--- config.mk ---
export PLATFORM = ihp-sg13g2
export DESIGN_NAME = s1_fetch
export DESIGN_NICKNAME = d
export VERILOG_FILES = /design/src/rtl/cpu_pkg.sv /design/src/rtl/fetch_fifo2.sv /design/src/rtl/s1_fetch.sv
export SDC_FILE = /design/constraint.sdc
export NUM_CORES = 1
export LEC_CHECK = 0
export BUFFER_PORTS_ARGS = -buffer_cell sg13g2_buf_1
export CAP_MARGIN = 20
export CORE_ASPECT_RATIO = 1.1
export CORE_MARGIN = 20
export CORE_UTILIZATION = 56
export CTS_CLUSTER_SIZE = 7
export DETAILED_ROUTE_END_ITERATION = 10
export PLACE_DENSITY = 0.91
export SYNTH_ARGS = -nofsm -noshare
export SYNTH_HDL_FRONTEND = slang
export SYNTH_HIERARCHICAL = 1
export SYNTH_SLANG_ARGS = --single-unit
export TNS_END_PERCENT = 10
--- constraint.sdc ---
create_clock -name clock -period 3.08 [get_ports clock]
set_input_delay 0.308 -clock clock [delete_from_list [all_inputs] [get_ports clock]]
set_output_delay 0.308 -clock clock [all_outputs]
set_load 0.02 [all_outputs]
--- src/rtl/cpu_pkg.sv ---
// Purpose : shared types and constants for the fetch/execute pipeline.
// Latency : n/a (declarations only).
// Backpr. : n/a.
// Contents: INST_W, RESET_PC_DEFAULT, PC_STEP, OPC_W, fetch_entry_t, align_pc().
package cpu_pkg;

  localparam int INST_W = 32;
  localparam int OPC_W  = 7;

  localparam logic [INST_W-1:0] RESET_PC_DEFAULT = 32'h0000_0000;
  localparam logic [INST_W-1:0] PC_STEP          = 32'd4;

  // One fetched instruction together with the address it was read from.
  typedef struct packed {
    logic [INST_W-1:0] inst;
    logic [INST_W-1:0] pc;
  } fetch_entry_t;

  // Fetch targets are always word aligned; the low two bits are discarded.
  function automatic logic [INST_W-1:0] align_pc(input logic [INST_W-1:0] a);
    return a & ~(INST_W'(3));
  endfunction

endpackage

--- src/rtl/fetch_fifo2.sv ---
// Purpose : 2-entry FIFO of fetch_entry_t with push, pop and flush (flush wins over push).
// Latency : push visible at head the cycle after the push edge; pop frees the head on the edge.
// Backpr. : no internal stall; the producer must never push into a full queue without a pop.
// Ports   : clock, reset (async, high); push/push_data in; pop in; flush in;
//           count (0..2) and head (zero when empty) out.
module fetch_fifo2
  import cpu_pkg::*;
(
  input  logic         clock,
  input  logic         reset,
  input  logic         push,
  input  fetch_entry_t push_data,
  input  logic         pop,
  input  logic         flush,
  output logic [1:0]   count,
  output fetch_entry_t head
);

  // slot0 is always the head; slot1 is only meaningful when count == 2.
  fetch_entry_t slot0;
  fetch_entry_t slot1;
  logic         do_pop;
  logic         do_push;

  assign do_pop  = pop & (count != 2'd0);
  // A push into a full queue is only legal when the head leaves on the same edge.
  assign do_push = push & ((count != 2'd2) | do_pop);

  always_ff @(posedge clock or posedge reset) begin
    if (reset) begin
      count <= 2'd0;
      slot0 <= '0;
      slot1 <= '0;
    end else if (flush) begin
      count <= 2'd0;
    end else begin
      case ({do_push, do_pop})
        2'b10: begin
          if (count == 2'd0) slot0 <= push_data;
          else               slot1 <= push_data;
          count <= count + 2'd1;
        end
        2'b01: begin
          slot0 <= slot1;
          count <= count - 2'd1;
        end
        2'b11: begin
          // Occupancy unchanged; the new entry lands behind whatever remains.
          if (count == 2'd2) begin
            slot0 <= slot1;
            slot1 <= push_data;
          end else begin
            slot0 <= push_data;
          end
        end
        default: ;
      endcase
    end
  end

  assign head = (count != 2'd0) ? slot0 : '0;

endmodule

--- src/rtl/s1_fetch.sv ---
// Purpose : instruction-fetch stage; owns the PC, reads a 1-cycle synchronous imem,
//           queues words in a 2-entry FIFO and hands {inst, pc, opc} to s2.
// Latency : request in cycle N -> out_valid in cycle N+2; 1 instruction/cycle sustained.
// Backpr. : out_ready low stops new requests once queue + in-flight reach 2; head held stable.
// Ports   : clock, reset (async, high); imem_req/imem_addr out, imem_rdata in;
//           out_valid/out_inst/out_pc/out_opc out, out_ready in; redirect/redirect_pc in.
module s1_fetch
  import cpu_pkg::*;
#(
  parameter logic [INST_W-1:0] RESET_PC = RESET_PC_DEFAULT
) (
  input  logic              clock,
  input  logic              reset,
  output logic              imem_req,
  output logic [INST_W-1:0] imem_addr,
  input  logic [INST_W-1:0] imem_rdata,
  output logic              out_valid,
  input  logic              out_ready,
  output logic [INST_W-1:0] out_inst,
  output logic [INST_W-1:0] out_pc,
  output logic [OPC_W-1:0]  out_opc,
  input  logic              redirect,
  input  logic [INST_W-1:0] redirect_pc
);

  logic [INST_W-1:0] pc;
  logic [INST_W-1:0] tag_pc;     // address of the read currently in flight
  logic              inflight;
  logic [1:0]        count;
  logic              pop;
  logic              push;
  logic [2:0]        credit;
  fetch_entry_t      head;
  fetch_entry_t      push_entry;

  assign pop = out_valid & out_ready;

  // Slots already committed after this edge: queued entries plus the word
  // arriving, minus the one s2 takes now. Keeping this below 2 before issuing
  // means the returning word always has a slot.
  assign credit = {1'b0, count} + {2'b00, inflight} - {2'b00, pop};

  assign imem_req  = !reset && !redirect && (credit < 3'd2);
  assign imem_addr = pc;

  // A redirect kills the returning word: it belongs to the abandoned path.
  assign push       = inflight & !redirect;
  assign push_entry = '{inst: imem_rdata, pc: tag_pc};

  always_ff @(posedge clock or posedge reset) begin
    if (reset) begin
      pc       <= RESET_PC;
      tag_pc   <= '0;
      inflight <= 1'b0;
    end else if (redirect) begin
      pc       <= align_pc(redirect_pc);
      inflight <= 1'b0;
    end else if (imem_req) begin
      pc       <= pc + PC_STEP;
      tag_pc   <= pc;
      inflight <= 1'b1;
    end else begin
      inflight <= 1'b0;
    end
  end

  fetch_fifo2 u_fifo (
    .clock     (clock),
    .reset     (reset),
    .push      (push),
    .push_data (push_entry),
    .pop       (pop),
    .flush     (redirect),
    .count     (count),
    .head      (head)
  );

  assign out_valid = (count != 2'd0);
  assign out_inst  = head.inst;
  assign out_pc    = head.pc;
  assign out_opc   = head.inst[OPC_W-1:0];

endmodule
==> load_flow_metrics.sql, run 1 <==
INSERT INTO impl_metrics (metric_group, metric, value, unit) VALUES
('worst_hold_path', 'classification_of_the_worst_slack_hold_path', 'input pin to flip-flop', ''),
('power_and_ir_drop', 'design_power_total', '7.11', 'mW'),
('setup_path', 'reg2regPathDepth', '8', ''),
('finish', 'fin_util', '66.2', '%'),
('finish', 'final_instance_area', '19400', 'um2'),
('setup_path', 'timing_worst_setup_path_type', 'flip-flop to flip-flop', ''),
('floorplan', 'die_w', '205', 'um'),
('sta', 'hold_violations', '0', ''),
('sta', 'min_period_over_period', '65.3', '%'),
('setup_path', 'worst_path_bufs_invs', '3', ''),
('logic_synthesis', 'synth.ff_latch_count', '191', ''),
('global_routing', 'grt.total_usage', '8.43', '%'),
('cts', 'ctsHoldBuffers', '0', ''),
('cts', 'clk-insertion-delay-late', '0.36', 'ns'),
('finish', 'diodes', '0', ''),
('power_and_ir_drop', 'netSwitchingPower', '1.18', 'mW'),
('sta', 'max_slew_headroom_at_the_worst_pin', '78.2', '%'),
('logic_synthesis', 'syn_inst', '735', ''),
('global_routing', 'largest_net_degree_at_the_start_of_global_routing', '17', ''),
('setup_path', 'r2r_start', 'u_fifo/count[0]', ''),
('placed_design', 'pre_cts_slack', '0.969', 'ns'),
('routing', 'first_pass_iters', '4', ''),
('floorplan', 'num_tap_cells', '0', ''),
('sta', 'worst_pin_slew', '0.548', 'ns'),
('sta', 'setup_repair_after_global_routing_missed_its_margin', 'no', ''),
('power_and_ir_drop', 'power.internal', '5.93', 'mW'),
('sta', 'final_period_minus_worst_setup_slack', '2.01', 'ns'),
('sta', 'max_fanout_violation_count', '1', ''),
('routing', 'routed-via-count', '6081', ''),
('global_routing', 'grt_pass1_wl', '44600', 'um'),
('finish', 'layout-drive-gt1-share', '6.34', '%'),
('finish', 'p_r_area_growth_vs_syn', '15.3', '%'),
('setup_path', 'crit_path_cell_trace', 'or2_1, nand2_1, inv_1, nand3b_1, a21oi_1, buf_2, buf_1, mux2_1', ''),
('placed_design', 'gp_congestion', '0.557', ''),
('setup_path', 'critPathCaptureType', 'flip-flop', ''),
('placed_design', 'dp_hpwl', '22000', 'um'),
('logic_synthesis', 'synth.cell_area', '16800', 'um2'),
('worst_hold_path', 'hold_path.startpoint', 'redirect_pc[9]', ''),
('setup_path', 'timing.critical_path.from_type', 'flip-flop', ''),
('floorplan', 'start_util', '57.4', '%'),
('floorplan', 'coreArea', '29200', 'um2'),
('logic_synthesis', 'ys.warnings.count', '4', ''),
('worst_hold_path', 'min_path_cells', '3', ''),
('cts', 'cts_made_buffers', '49', ''),
('routing', 'drt-wirelength-per-cell', '28.9', 'um'),
('global_routing', 'grt-ovfl-total', '0', ''),
('cts', 'maximum_buffer_depth_of_the_clock_tree', '3', ''),
('sta', 'slew_viol_final', '0', ''),
('global_routing', 'initial_antenna_violation_count', '0', ''),
('logic_synthesis', 'synth_ff_type', 'sg13g2_dfrbpq_1', ''),
('logic_synthesis', 'synth_top_cell_area_share', '55.7', '%'),
('finish', 'mostFrequentLayoutCells', 'sg13g2_buf_1, sg13g2_mux2_1, sg13g2_dfrbpq_1, sg13g2_nor2b_1, sg13g2_nand2_1', ''),
('routing', 'wl', '28700', 'um'),
('cts', 'clock_tree_from_tritoncts', 'done', ''),
('logic_synthesis', 'synth.largest_area_cell', 'sg13g2_dfrbpq_1', ''),
('logic_synthesis', 'yosysUniqueCellTypes', '32', ''),
('setup_path', 'r2r-end', 'u_fifo/slot1[7]', ''),
('finish', 'num-fill-cells', '1293', ''),
('cts', 'clockRootBuffer', 'sg13g2_buf_8', ''),
('power_and_ir_drop', 'p_per_area', '367', 'nW/um2'),
('logic_synthesis', 'seq_area_frac_synth', '55.7', '%'),
('power_and_ir_drop', 'peakVddDrop', '2.80', 'mV'),
('logic_synthesis', 'synth.area.top_cells', 'sg13g2_dfrbpq_1, sg13g2_mux2_1, sg13g2_nor2b_1', ''),
('placed_design', 'detailed_place.area', '17900', 'um2'),
('sta', 'tns', '0', 'ns'),
('setup_path', 'worstPathMaxFanout', '8', ''),
('routing', 'vias_per_cell', '6.12', ''),
('finish', 'leading_cell_type_in_the_layout_fill_and_taps_excluded', 'sg13g2_buf_1', ''),
('sta', 'setup_violations', '0', ''),
('run_status', 'failed_checks', 'fanout limit', ''),
('run_status', 'run_status', 'finished with violations', '');
[power by group through the flow]
stage | logic (mW) | clock network, mW | registers (mW)
after floorplan | 0.533 | 0 | 4.15
after global placement | 0.658 | 0 | 4.17
after detailed placement | 0.680 | 0 | 4.19
after CTS | 0.687 | 2.29 | 4.17
after global routing | 0.742 | 2.39 | 4.21
final | 0.683 | 2.27 | 4.16
[state kept, by name, summed over array words and instances, names as in the netlist]
register / cells
imem_addr: 30
inflight: 1
tag_pc: 30
u_fifo/count: 2
u_fifo/slot0: 64
u_fifo/slot1: 64
[synth_stat cells, types with 2 or more instances]
cell type and instances:
sg13g2_nor2b_2 2, sg13g2_nand3b_1 5, sg13g2_nor4_1 7, sg13g2_buf_1 30, sg13g2_nor2_1 13, sg13g2_nor2b_1 72, sg13g2_buf_2 6, sg13g2_a22oi_1 8
sg13g2_nor3_1 11, sg13g2_mux2_1 220, sg13g2_mux2_2 4, sg13g2_buf_16 8, sg13g2_buf_8 10, sg13g2_a21oi_1 9, sg13g2_inv_1 16, sg13g2_nand2b_1 9
sg13g2_dfrbpq_1 191, sg13g2_nand4_1 4, sg13g2_or2_1 4, sg13g2_nand3_1 9, sg13g2_xnor2_1 19, sg13g2_and3_1 2, sg13g2_and4_1 5, sg13g2_nand2_1 36
sg13g2_o21ai_1 28
[worst max-delay path by stage]
stage	endpoint	slack [ns]	depth (start not counted)
global route	u_fifo/slot1[4]	0.89	8
finish	u_fifo/slot1[7]	1.07	8
CTS	u_fifo/slot1[7]	1.02	8
floorplan	u_fifo/count[0]	0.34	1
detailed placement	u_fifo/slot1[7]	0.97	7
global placement	u_fifo/slot1[41]	1.02	7
[kinds of logic after synthesis]
kind of cell	share of synthesized area (%)
multiplexers	24.2
flip-flops	55.7
AND/OR/NAND/NOR	9.81
buffers and inverters	5.79
AO/OA/AOI/OAI	2.69
XOR/XNOR	1.73
other	0.0432
[metal layers]
| layer | share of wire, % | track usage, % | up-vias | wire length, um |
|---|---|---|---|---|
| Metal3 | 45 | 13.6 | 121 | 13000 |
| Metal2 | 52 | 20.8 | 2746 | 15000 |
| Metal4 | 2.3 | 0.138 | 0 | 662 |
| Metal1 | - | - | 3214 | - |
| Metal5 | 0 | 0 | - | 0 |
[cell type report]
class | instances | area (um2) | area share (%)
Sequential cell | 191 | 9360 | 48.3
Inverter | 16 | 87.1 | 0.450
Tie cell | 6 | 43.5 | 0.225
Multi-Input combinational cell | 472 | 6460 | 33.4
Timing Repair Buffer | 259 | 1910 | 9.88
Clock inverter | 1 | 5.44 | 0.0281
Clock buffer | 49 | 1500 | 7.76
[metrics by stage]
step / std cells / hold slack [ns]
2_1_floorplan: 740 / 0.297
3_3_place_gp: 944 / 0.306
3_5_place_dp: 944 / 0.307
4_1_cts: 994 / 0.0868
5_1_grt: 994 / 0.0896
6_report: 994 / 0.112
[tightest hold or removal path, delay by kind of cell]
kind | cells | cell delay [ns]
AOI/OAI and AO/OA | 1 | 0.04
buffers and inverters | 1 | 0.05
and+or+nand+nor | 1 | 0.04
Power figures use the tool's default switching activity.
==> run 2: changes to the inputs <==
--- a/config.mk
+++ b/config.mk
@@ -9,10 +9,10 @@
 export CAP_MARGIN = 20
 export CORE_ASPECT_RATIO = 1.1
 export CORE_MARGIN = 20
-export CORE_UTILIZATION = 56
+export CORE_UTILIZATION = 51
 export CTS_CLUSTER_SIZE = 7
 export DETAILED_ROUTE_END_ITERATION = 10
-export PLACE_DENSITY = 0.91
+export PLACE_DENSITY = 0.87
 export SYNTH_ARGS = -nofsm -noshare
 export SYNTH_HDL_FRONTEND = slang
 export SYNTH_HIERARCHICAL = 1
==> constraint.sdc (replaced) <==
create_clock -name clock -period 1.75 [get_ports clock]
set_input_delay 0.175 -clock clock [delete_from_list [all_inputs] [get_ports clock]]
set_output_delay 0.175 -clock clock [all_outputs]
set_load 0.02 [all_outputs]
==> run 2 against run 1 <==
The run still ends with fanout limit unresolved; utilization is 2.4 points lower; critical path type is now flip-flop to output port; largest cell class unchanged; largest power group unchanged; clock skew is 0.0052 ns higher; via count is 2.3% higher; die area is 7.9% higher.
==> load_flow_metrics.sql, run 2 (same netlist as run 1, synthesis figures left out) <==
INSERT INTO impl_metrics (metric_group, metric, value, unit) VALUES
('worst_hold_path', 'classification_of_the_worst_slack_hold_path', 'input pin to flip-flop', ''),
('placed_design', 'detailed_place.area', '18100', 'um2'),
('worst_hold_path', 'min_path_cells', '2', ''),
('floorplan', 'rows', '49', ''),
('sta', 'setup_violations', '0', ''),
('finish', 'num-fill-cells', '1411', ''),
('floorplan', 'coreArea', '32000', 'um2'),
('worst_hold_path', 'hold_path.startpoint', 'imem_rdata[29]', ''),
('placed_design', 'place.detailed.instances', '960', ''),
('setup_path', 'critPathCaptureType', 'output port', ''),
('finish', 'diodes', '0', ''),
('global_routing', 'initial_antenna_violation_count', '0', ''),
('power_and_ir_drop', 'leakage', '902', 'nW'),
('run_status', 'run_status', 'finished with violations', ''),
('finish', 'p_r_area_growth_vs_syn', '21.7', '%'),
('routing', 'antenna_violating_nets_post_route', '0', ''),
('cts', 'cts_made_buffers', '49', ''),
('finish', 'num-nets-final', '1134', ''),
('power_and_ir_drop', 'peakVddDrop', '6.51', 'mV'),
('cts', 'cts_num_sinks', '191', ''),
('finish', 'leading_cell_type_in_the_layout_fill_and_taps_excluded', 'sg13g2_buf_1', ''),
('finish', 'post_layout_nonfiller_instances', '1065', ''),
('routing', 'routed-via-count', '6219', ''),
('routing', 'first_pass_iters', '4', ''),
('global_routing', 'largest_net_degree_at_the_start_of_global_routing', '17', ''),
('setup_path', 'critPathArrivalTime', '1.51', 'ns'),
('setup_path', 'timing.critical_path.from_type', 'flip-flop', ''),
('floorplan', 'die_height', '230', 'um'),
('sta', 'setup_repair_after_global_routing_missed_its_margin', 'yes', ''),
('placed_design', 'gp_congestion', '0.546', ''),
('cts', 'clk-insertion-delay-late', '0.38', 'ns'),
('routing', 'detailedRoute.firstIterationViolations', '245', ''),
('setup_path', 'r2r_setup_slack', '0.13', 'ns'),
('cts', 'path_clk_slew', '0.03', 'ns'),
('sta', 'final_period_minus_worst_setup_slack', '1.68', 'ns'),
('sta', 'worst_pin_slew', '0.326', 'ns'),
('worst_hold_path', 'worst_hold_path.endpoint', 'u_fifo/slot1[61]', ''),
('cts', 'clock_tree_from_tritoncts', 'done', ''),
('sta', 'timing.final.ws_setup', '0.0691', 'ns'),
('global_routing', 'grt_pass1_vias', '6521', ''),
('cts', 'clockRootBuffer', 'sg13g2_buf_8', ''),
('setup_path', 'r2r-end', 'imem_addr[5]', ''),
('setup_path', 'timing_worst_setup_path_type', 'flip-flop to output port', ''),
('global_routing', 'grt_pass1_wl', '45100', 'um'),
('sta', 'worst_clock_skew', '0.00988', 'ns'),
('global_routing', 'grt-ovfl-total', '0', ''),
('setup_path', 'r2r_start', 'u_fifo/count[0]', ''),
('placed_design', 'port_buffers', '168', ''),
('finish', 'layout-drive-gt1-share', '7.42', '%'),
('setup_path', 'worstPathMaxFanout', '7', ''),
('finish', 'mostFrequentLayoutCells', 'sg13g2_buf_1, sg13g2_mux2_1, sg13g2_dfrbpq_1, sg13g2_nor2b_1, sg13g2_dlygate4sd3_1', ''),
('routing', 'drt-wirelength-per-cell', '27.6', 'um'),
('routing', 'post-route-drc-count', '0', ''),
('finish', 'final_instance_area', '20400', 'um2'),
('global_routing', 'grt.total_usage', '7.99', '%'),
('routing', 'wl', '29400', 'um'),
('setup_path', 'cp_data_required_time', '1.57', 'ns'),
('floorplan', 'start_util', '52.5', '%'),
('sta', 'tns', '0', 'ns'),
('power_and_ir_drop', 'p_per_area', '616', 'nW/um2'),
('floorplan', 'ios', '173', ''),
('cts', 'maximum_buffer_depth_of_the_clock_tree', '3', ''),
('placed_design', 'pre_cts_slack', '0.179', 'ns'),
('run_status', 'failed_checks', 'fanout limit', ''),
('sta', 'slew_viol_final', '0', ''),
('sta', 'max_fanout_violation_count', '1', ''),
('setup_path', 'reg2regPathDepth', '8', ''),
('sta', 'max_slew_headroom_at_the_worst_pin', '87.0', '%'),
('cts', 'htree_levels', '5', ''),
('power_and_ir_drop', 'design_power_total', '12.6', 'mW'),
('floorplan', 'floorplan.die_area', '49100', 'um2'),
('placed_design', 'dp_hpwl', '22100', 'um'),
('sta', 'min_period_over_period', '96.0', '%'),
('floorplan', 'die_w', '213', 'um'),
('floorplan', 'num_tap_cells', '0', ''),
('flow_run', 'max_cap_viol_count', '0', ''),
('routing', 'vias_per_cell', '5.84', ''),
('finish', 'largestRegisters', 'u_fifo/slot0: 64 flops, u_fifo/slot1: 64 flops', ''),
('sta', 'max_freq', '595', 'MHz'),
('sta', 'hold_violations', '0', '');
[run 2: cell types whose count changed in the layout (fill, tap and decap cells not counted)]
cell / previous run / this run
sg13g2_buf_1: 254 / 259
sg13g2_buf_8: 34 / 38
sg13g2_buf_4: 2 / 1
sg13g2_a21oi_2: 1 / 2
sg13g2_a21oi_1: 9 / 8
sg13g2_inv_2: 0 / 1
sg13g2_buf_2: 2 / 13
sg13g2_inv_1: 17 / 16
sg13g2_dlygate4sd3_1: 0 / 52
[run 2: how the worst max path moves through the flow]
| stage | startpoint | to |
|---|---|---|
| after floorplan | reset | imem_addr[24] |
| after global placement | imem_addr[4] | imem_addr[24] |
| after detailed placement | redirect | u_fifo/slot1[10] |
| after CTS | u_fifo/count[0] | imem_req |
| after global routing | u_fifo/count[0] | imem_req |
| final | u_fifo/count[0] | imem_req |
[run 2: layout make-up]
class | count | area [um2] | share of cell area (%)
clock buffer | 49 | 1500 | 7.36
clock inverter | 1 | 5.44 | 0.0266
inverter | 16 | 88.9 | 0.435
multi-input combinational | 472 | 6470 | 31.6
sequential | 191 | 9360 | 45.8
tie | 6 | 43.5 | 0.213
timing repair buffer | 330 | 2980 | 14.6
[run 2: per-stage QoR]
stage	util (%)	hold WS, ns
2_1_floorplan	-	0.231
3_3_place_gp	56.4	0.306
3_5_place_dp	56.4	0.307
4_1_cts	63.3	0.00224
5_1_grt	63.9	0.00137
6_report	63.9	0.0252
[run 2: where the power goes]
part / switching, mW / internal (mW)
clock: 1.28 / 2.71
combinational: 0.457 / 0.830
sequential: 0.337 / 6.98
[run 2: worst max-delay path: stages, from the launching register on]
cell and delay (ns):
sg13g2_dfrbpq_1 0.23, sg13g2_buf_1 0.15, sg13g2_o21ai_1 0.17, sg13g2_a21oi_2 0.13
sg13g2_or2_1 0.17, sg13g2_inv_1 0.13, sg13g2_buf_1 0.16
[run 2: metal layers]
metal / vias to the layer above / global-route usage (%) / routed length (um)
Metal1: 3360 / - / -
Metal2: 2731 / 19.7 / 15500
Metal3: 128 / 13.0 / 13400
Metal4: 0 / 0.0460 / 472
Metal5: - / 0 / 0
[run 2: timing repair]
action	4_1_cts	5_1_grt
pin swaps	0	1
endpoints found under the setup margin	16	17
hold buffers	43	9
endpoints found under the hold margin	43	9
gates resized for setup	1	1
setup buffers	0	3
==> run 3: changes to the inputs <==
--- a/config.mk
+++ b/config.mk
@@ -13,6 +13,7 @@
 export CTS_CLUSTER_SIZE = 7
 export DETAILED_ROUTE_END_ITERATION = 10
 export PLACE_DENSITY = 0.87
+export SETUP_SLACK_MARGIN = 0.1
 export SYNTH_ARGS = -nofsm -noshare
 export SYNTH_HDL_FRONTEND = slang
 export SYNTH_HIERARCHICAL = 1
==> run 3 against run 2 <==
The run still ends with fanout limit unresolved; final cell count rose by 0.28%; clock skew hardly changed; power about the same; count of clock-buffer cells in the layout unchanged; largest cell class unchanged; die area unchanged; clock power barely moved.
==> load_flow_metrics.sql, run 3 (same netlist as run 1, synthesis figures left out) <==
INSERT INTO impl_metrics (metric_group, metric, value, unit) VALUES
('sta', 'slew_viol_final', '0', ''),
('routing', 'wl', '29500', 'um'),
('finish', 'diodes', '0', ''),
('cts', 'maximum_buffer_depth_of_the_clock_tree', '3', ''),
('run_status', 'run_status', 'finished with violations', ''),
('global_routing', 'initial_antenna_violation_count', '0', ''),
('routing', 'vias_per_cell', '5.82', ''),
('finish', 'mostFrequentLayoutCells', 'sg13g2_buf_1, sg13g2_mux2_1, sg13g2_dfrbpq_1, sg13g2_nor2b_1, sg13g2_dlygate4sd3_1', ''),
('global_routing', 'grt.total_usage', '8.03', '%'),
('setup_path', 'critPathArrivalTime', '1.41', 'ns'),
('power_and_ir_drop', 'netSwitchingPower', '2.08', 'mW'),
('finish', 'num-fill-cells', '1404', ''),
('global_routing', 'grt-ovfl-total', '0', ''),
('routing', 'drt-wirelength-per-cell', '27.6', 'um'),
('floorplan', 'ios', '173', ''),
('cts', 'path_clk_slew', '0.03', 'ns'),
('finish', 'layout-drive-gt1-share', '7.77', '%'),
('floorplan', 'die_height', '230', 'um'),
('worst_hold_path', 'classification_of_the_worst_slack_hold_path', 'input pin to flip-flop', ''),
('setup_path', 'worstPathMaxFanout', '7', ''),
('routing', 'metal4WireLength', '490', 'um'),
('routing', 'route.top_layer_used', 'Metal4', ''),
('power_and_ir_drop', 'p_per_area', '616', 'nW/um2'),
('routing', 'detailedRoute.firstIterationViolations', '228', ''),
('flow_run', 'max_cap_viol_count', '0', ''),
('cts', 'cts_made_buffers', '49', ''),
('cts', 'clock_tree_from_tritoncts', 'done', ''),
('routing', 'post-route-drc-count', '0', ''),
('sta', 'worst_pin_slew', '0.323', 'ns'),
('routing', 'antenna_violating_nets_post_route', '0', ''),
('sta', 'timing.final.ws_setup', '0.169', 'ns'),
('finish', 'num-nets-final', '1137', ''),
('placed_design', 'pre_cts_slack', '0.179', 'ns'),
('sta', 'hold_violations', '0', ''),
('cts', 'htree_levels', '5', ''),
('power_and_ir_drop', 'comb_power_share', '10.2', '%'),
('finish', 'final_instance_area', '20500', 'um2'),
('power_and_ir_drop', 'netSwitchingFraction', '16.5', '%'),
('floorplan', 'floorplan.die_area', '49100', 'um2'),
('setup_path', 'cp_data_required_time', '1.57', 'ns'),
('global_routing', 'grt_pass1_wl', '45300', 'um'),
('floorplan', 'die_w', '213', 'um'),
('sta', 'max_freq', '633', 'MHz'),
('power_and_ir_drop', 'leakage', '902', 'nW'),
('power_and_ir_drop', 'seqPwrFrac', '58.0', '%'),
('sta', 'max_fanout_violation_count', '1', ''),
('floorplan', 'start_util', '52.5', '%'),
('floorplan', 'coreArea', '32000', 'um2'),
('sta', 'final_period_minus_worst_setup_slack', '1.58', 'ns'),
('global_routing', 'grt_pass1_vias', '6533', ''),
('sta', 'setup_violations', '0', ''),
('placed_design', 'detailed_place.area', '18100', 'um2'),
('placed_design', 'gp_congestion', '0.546', ''),
('finish', 'largestRegisters', 'u_fifo/slot0: 64 flops, u_fifo/slot1: 64 flops', ''),
('placed_design', 'dp_hpwl', '22100', 'um'),
('setup_path', 'critPathCaptureType', 'output port', ''),
('cts', 'clk-insertion-delay-late', '0.38', 'ns'),
('power_and_ir_drop', 'clkPwrFrac', '31.7', '%'),
('finish', 'leading_cell_type_in_the_layout_fill_and_taps_excluded', 'sg13g2_buf_1', ''),
('placed_design', 'port_buffers', '168', ''),
('routing', 'routed-via-count', '6220', ''),
('finish', 'sequential_cell_area', '9360', 'um2'),
('routing', 'wl_metal3', '13400', 'um'),
('finish', 'p_r_area_growth_vs_syn', '21.9', '%'),
('sta', 'max_slew_headroom_at_the_worst_pin', '87.1', '%'),
('power_and_ir_drop', 'power.internal', '10.5', 'mW'),
('cts', 'cts_num_sinks', '191', ''),
('routing', 'wirelength_metal2', '15600', 'um'),
('setup_path', 'timing.critical_path.from_type', 'flip-flop', ''),
('floorplan', 'num_tap_cells', '0', ''),
('run_status', 'failed_checks', 'fanout limit', ''),
('routing', 'first_pass_iters', '4', ''),
('sta', 'worst_clock_skew', '0.00960', 'ns'),
('setup_path', 'timing_worst_setup_path_type', 'flip-flop to output port', ''),
('finish', 'multi_input_comb_area', '6470', 'um2'),
('sta', 'min_period_over_period', '90.3', '%'),
('sta', 'setup_repair_after_global_routing_missed_its_margin', 'yes', ''),
('global_routing', 'largest_net_degree_at_the_start_of_global_routing', '17', ''),
('floorplan', 'rows', '49', ''),
('cts', 'clockRootBuffer', 'sg13g2_buf_8', ''),
('power_and_ir_drop', 'peakVddDrop', '6.38', 'mV');
==> run 3: cell types whose count changed in the layout (fill, tap and decap cells not counted), sizes merged <==
cell and change:
buf +3
==> run 3: routing by layer <==
layer | global-route usage (%) | vias to the layer above
Metal4 | 0.0460 | 0
Metal5 | 0 | -
Metal2 | 19.8 | 2736
Metal3 | 13.1 | 115
Metal1 | - | 3369
==> run 3: final cells by class <==
class                           count  share of cell area (%)
Timing Repair Buffer              333                    14.7
Clock buffer                       49                    7.35
Multi-Input combinational cell    472                    31.6
Inverter                           16                   0.443
Tie cell                            6                   0.213
Sequential cell                   191                    45.7
Clock inverter                      1                  0.0266
==> run 3: worst max-delay path, stage by stage (launching register included) <==
cell	delay [ns]
sg13g2_dfrbpq_1	0.23
sg13g2_buf_2	0.13
sg13g2_o21ai_1	0.17
sg13g2_a21oi_2	0.13
sg13g2_or2_1	0.18
sg13g2_inv_2	0.08
sg13g2_buf_2	0.12
==> run 3: path summary, 6_finish.rpt <==
kind                                  start          endpoint  slack (ns)  cells after the start
setup / recovery            u_fifo/count[0]          imem_req        0.17                      6
hold / removal              redirect_pc[29]     imem_addr[29]        0.02                      3
setup reg to reg               imem_addr[4]     imem_addr[22]        0.20                      7
hold reg to reg            u_fifo/slot0[24]  u_fifo/slot0[24]        0.31                      1
max in group asynchronous             reset         tag_pc[7]        0.76                      6
min in group asynchronous             reset   u_fifo/count[1]        0.13                      2
==> run 3: power by group through the flow <==
stage / Sequential, mW / Combinational, mW / Clock (mW)
2_1_floorplan: 7.28 / 0.937 / 0
6_report: 7.31 / 1.29 / 4.00
3_5_place_dp: 7.37 / 1.21 / 0
3_3_place_gp: 7.35 / 1.17 / 0
4_1_cts: 7.33 / 1.28 / 4.05
5_1_grt: 7.40 / 1.40 / 4.23
==> run 3: repair_timing <==
action,CTS,global route
setup endpoints to repair,17,52
hold buffers,43,9
pin swaps,1,2
setup buffers,2,4
resized for setup,2,3
endpoints found under the hold margin,43,9
==> run 3: stage by stage <==
step / power, mW / util (%) / setup TNS (ns) / std cells / hold WS [ns]
4_1_cts: 12.7 / 63.4 / 0 / 1055 / 0.00224
3_5_place_dp: 8.58 / 56.4 / 0 / 960 / 0.307
3_3_place_gp: 8.52 / 56.4 / 0 / 960 / 0.306
6_report: 12.6 / 64.0 / 0 / 1068 / 0.0240
5_1_grt: 13.0 / 64.0 / 0 / 1068 / 0.00137
2_1_floorplan: 8.22 / - / -5.89 / 740 / 0.231
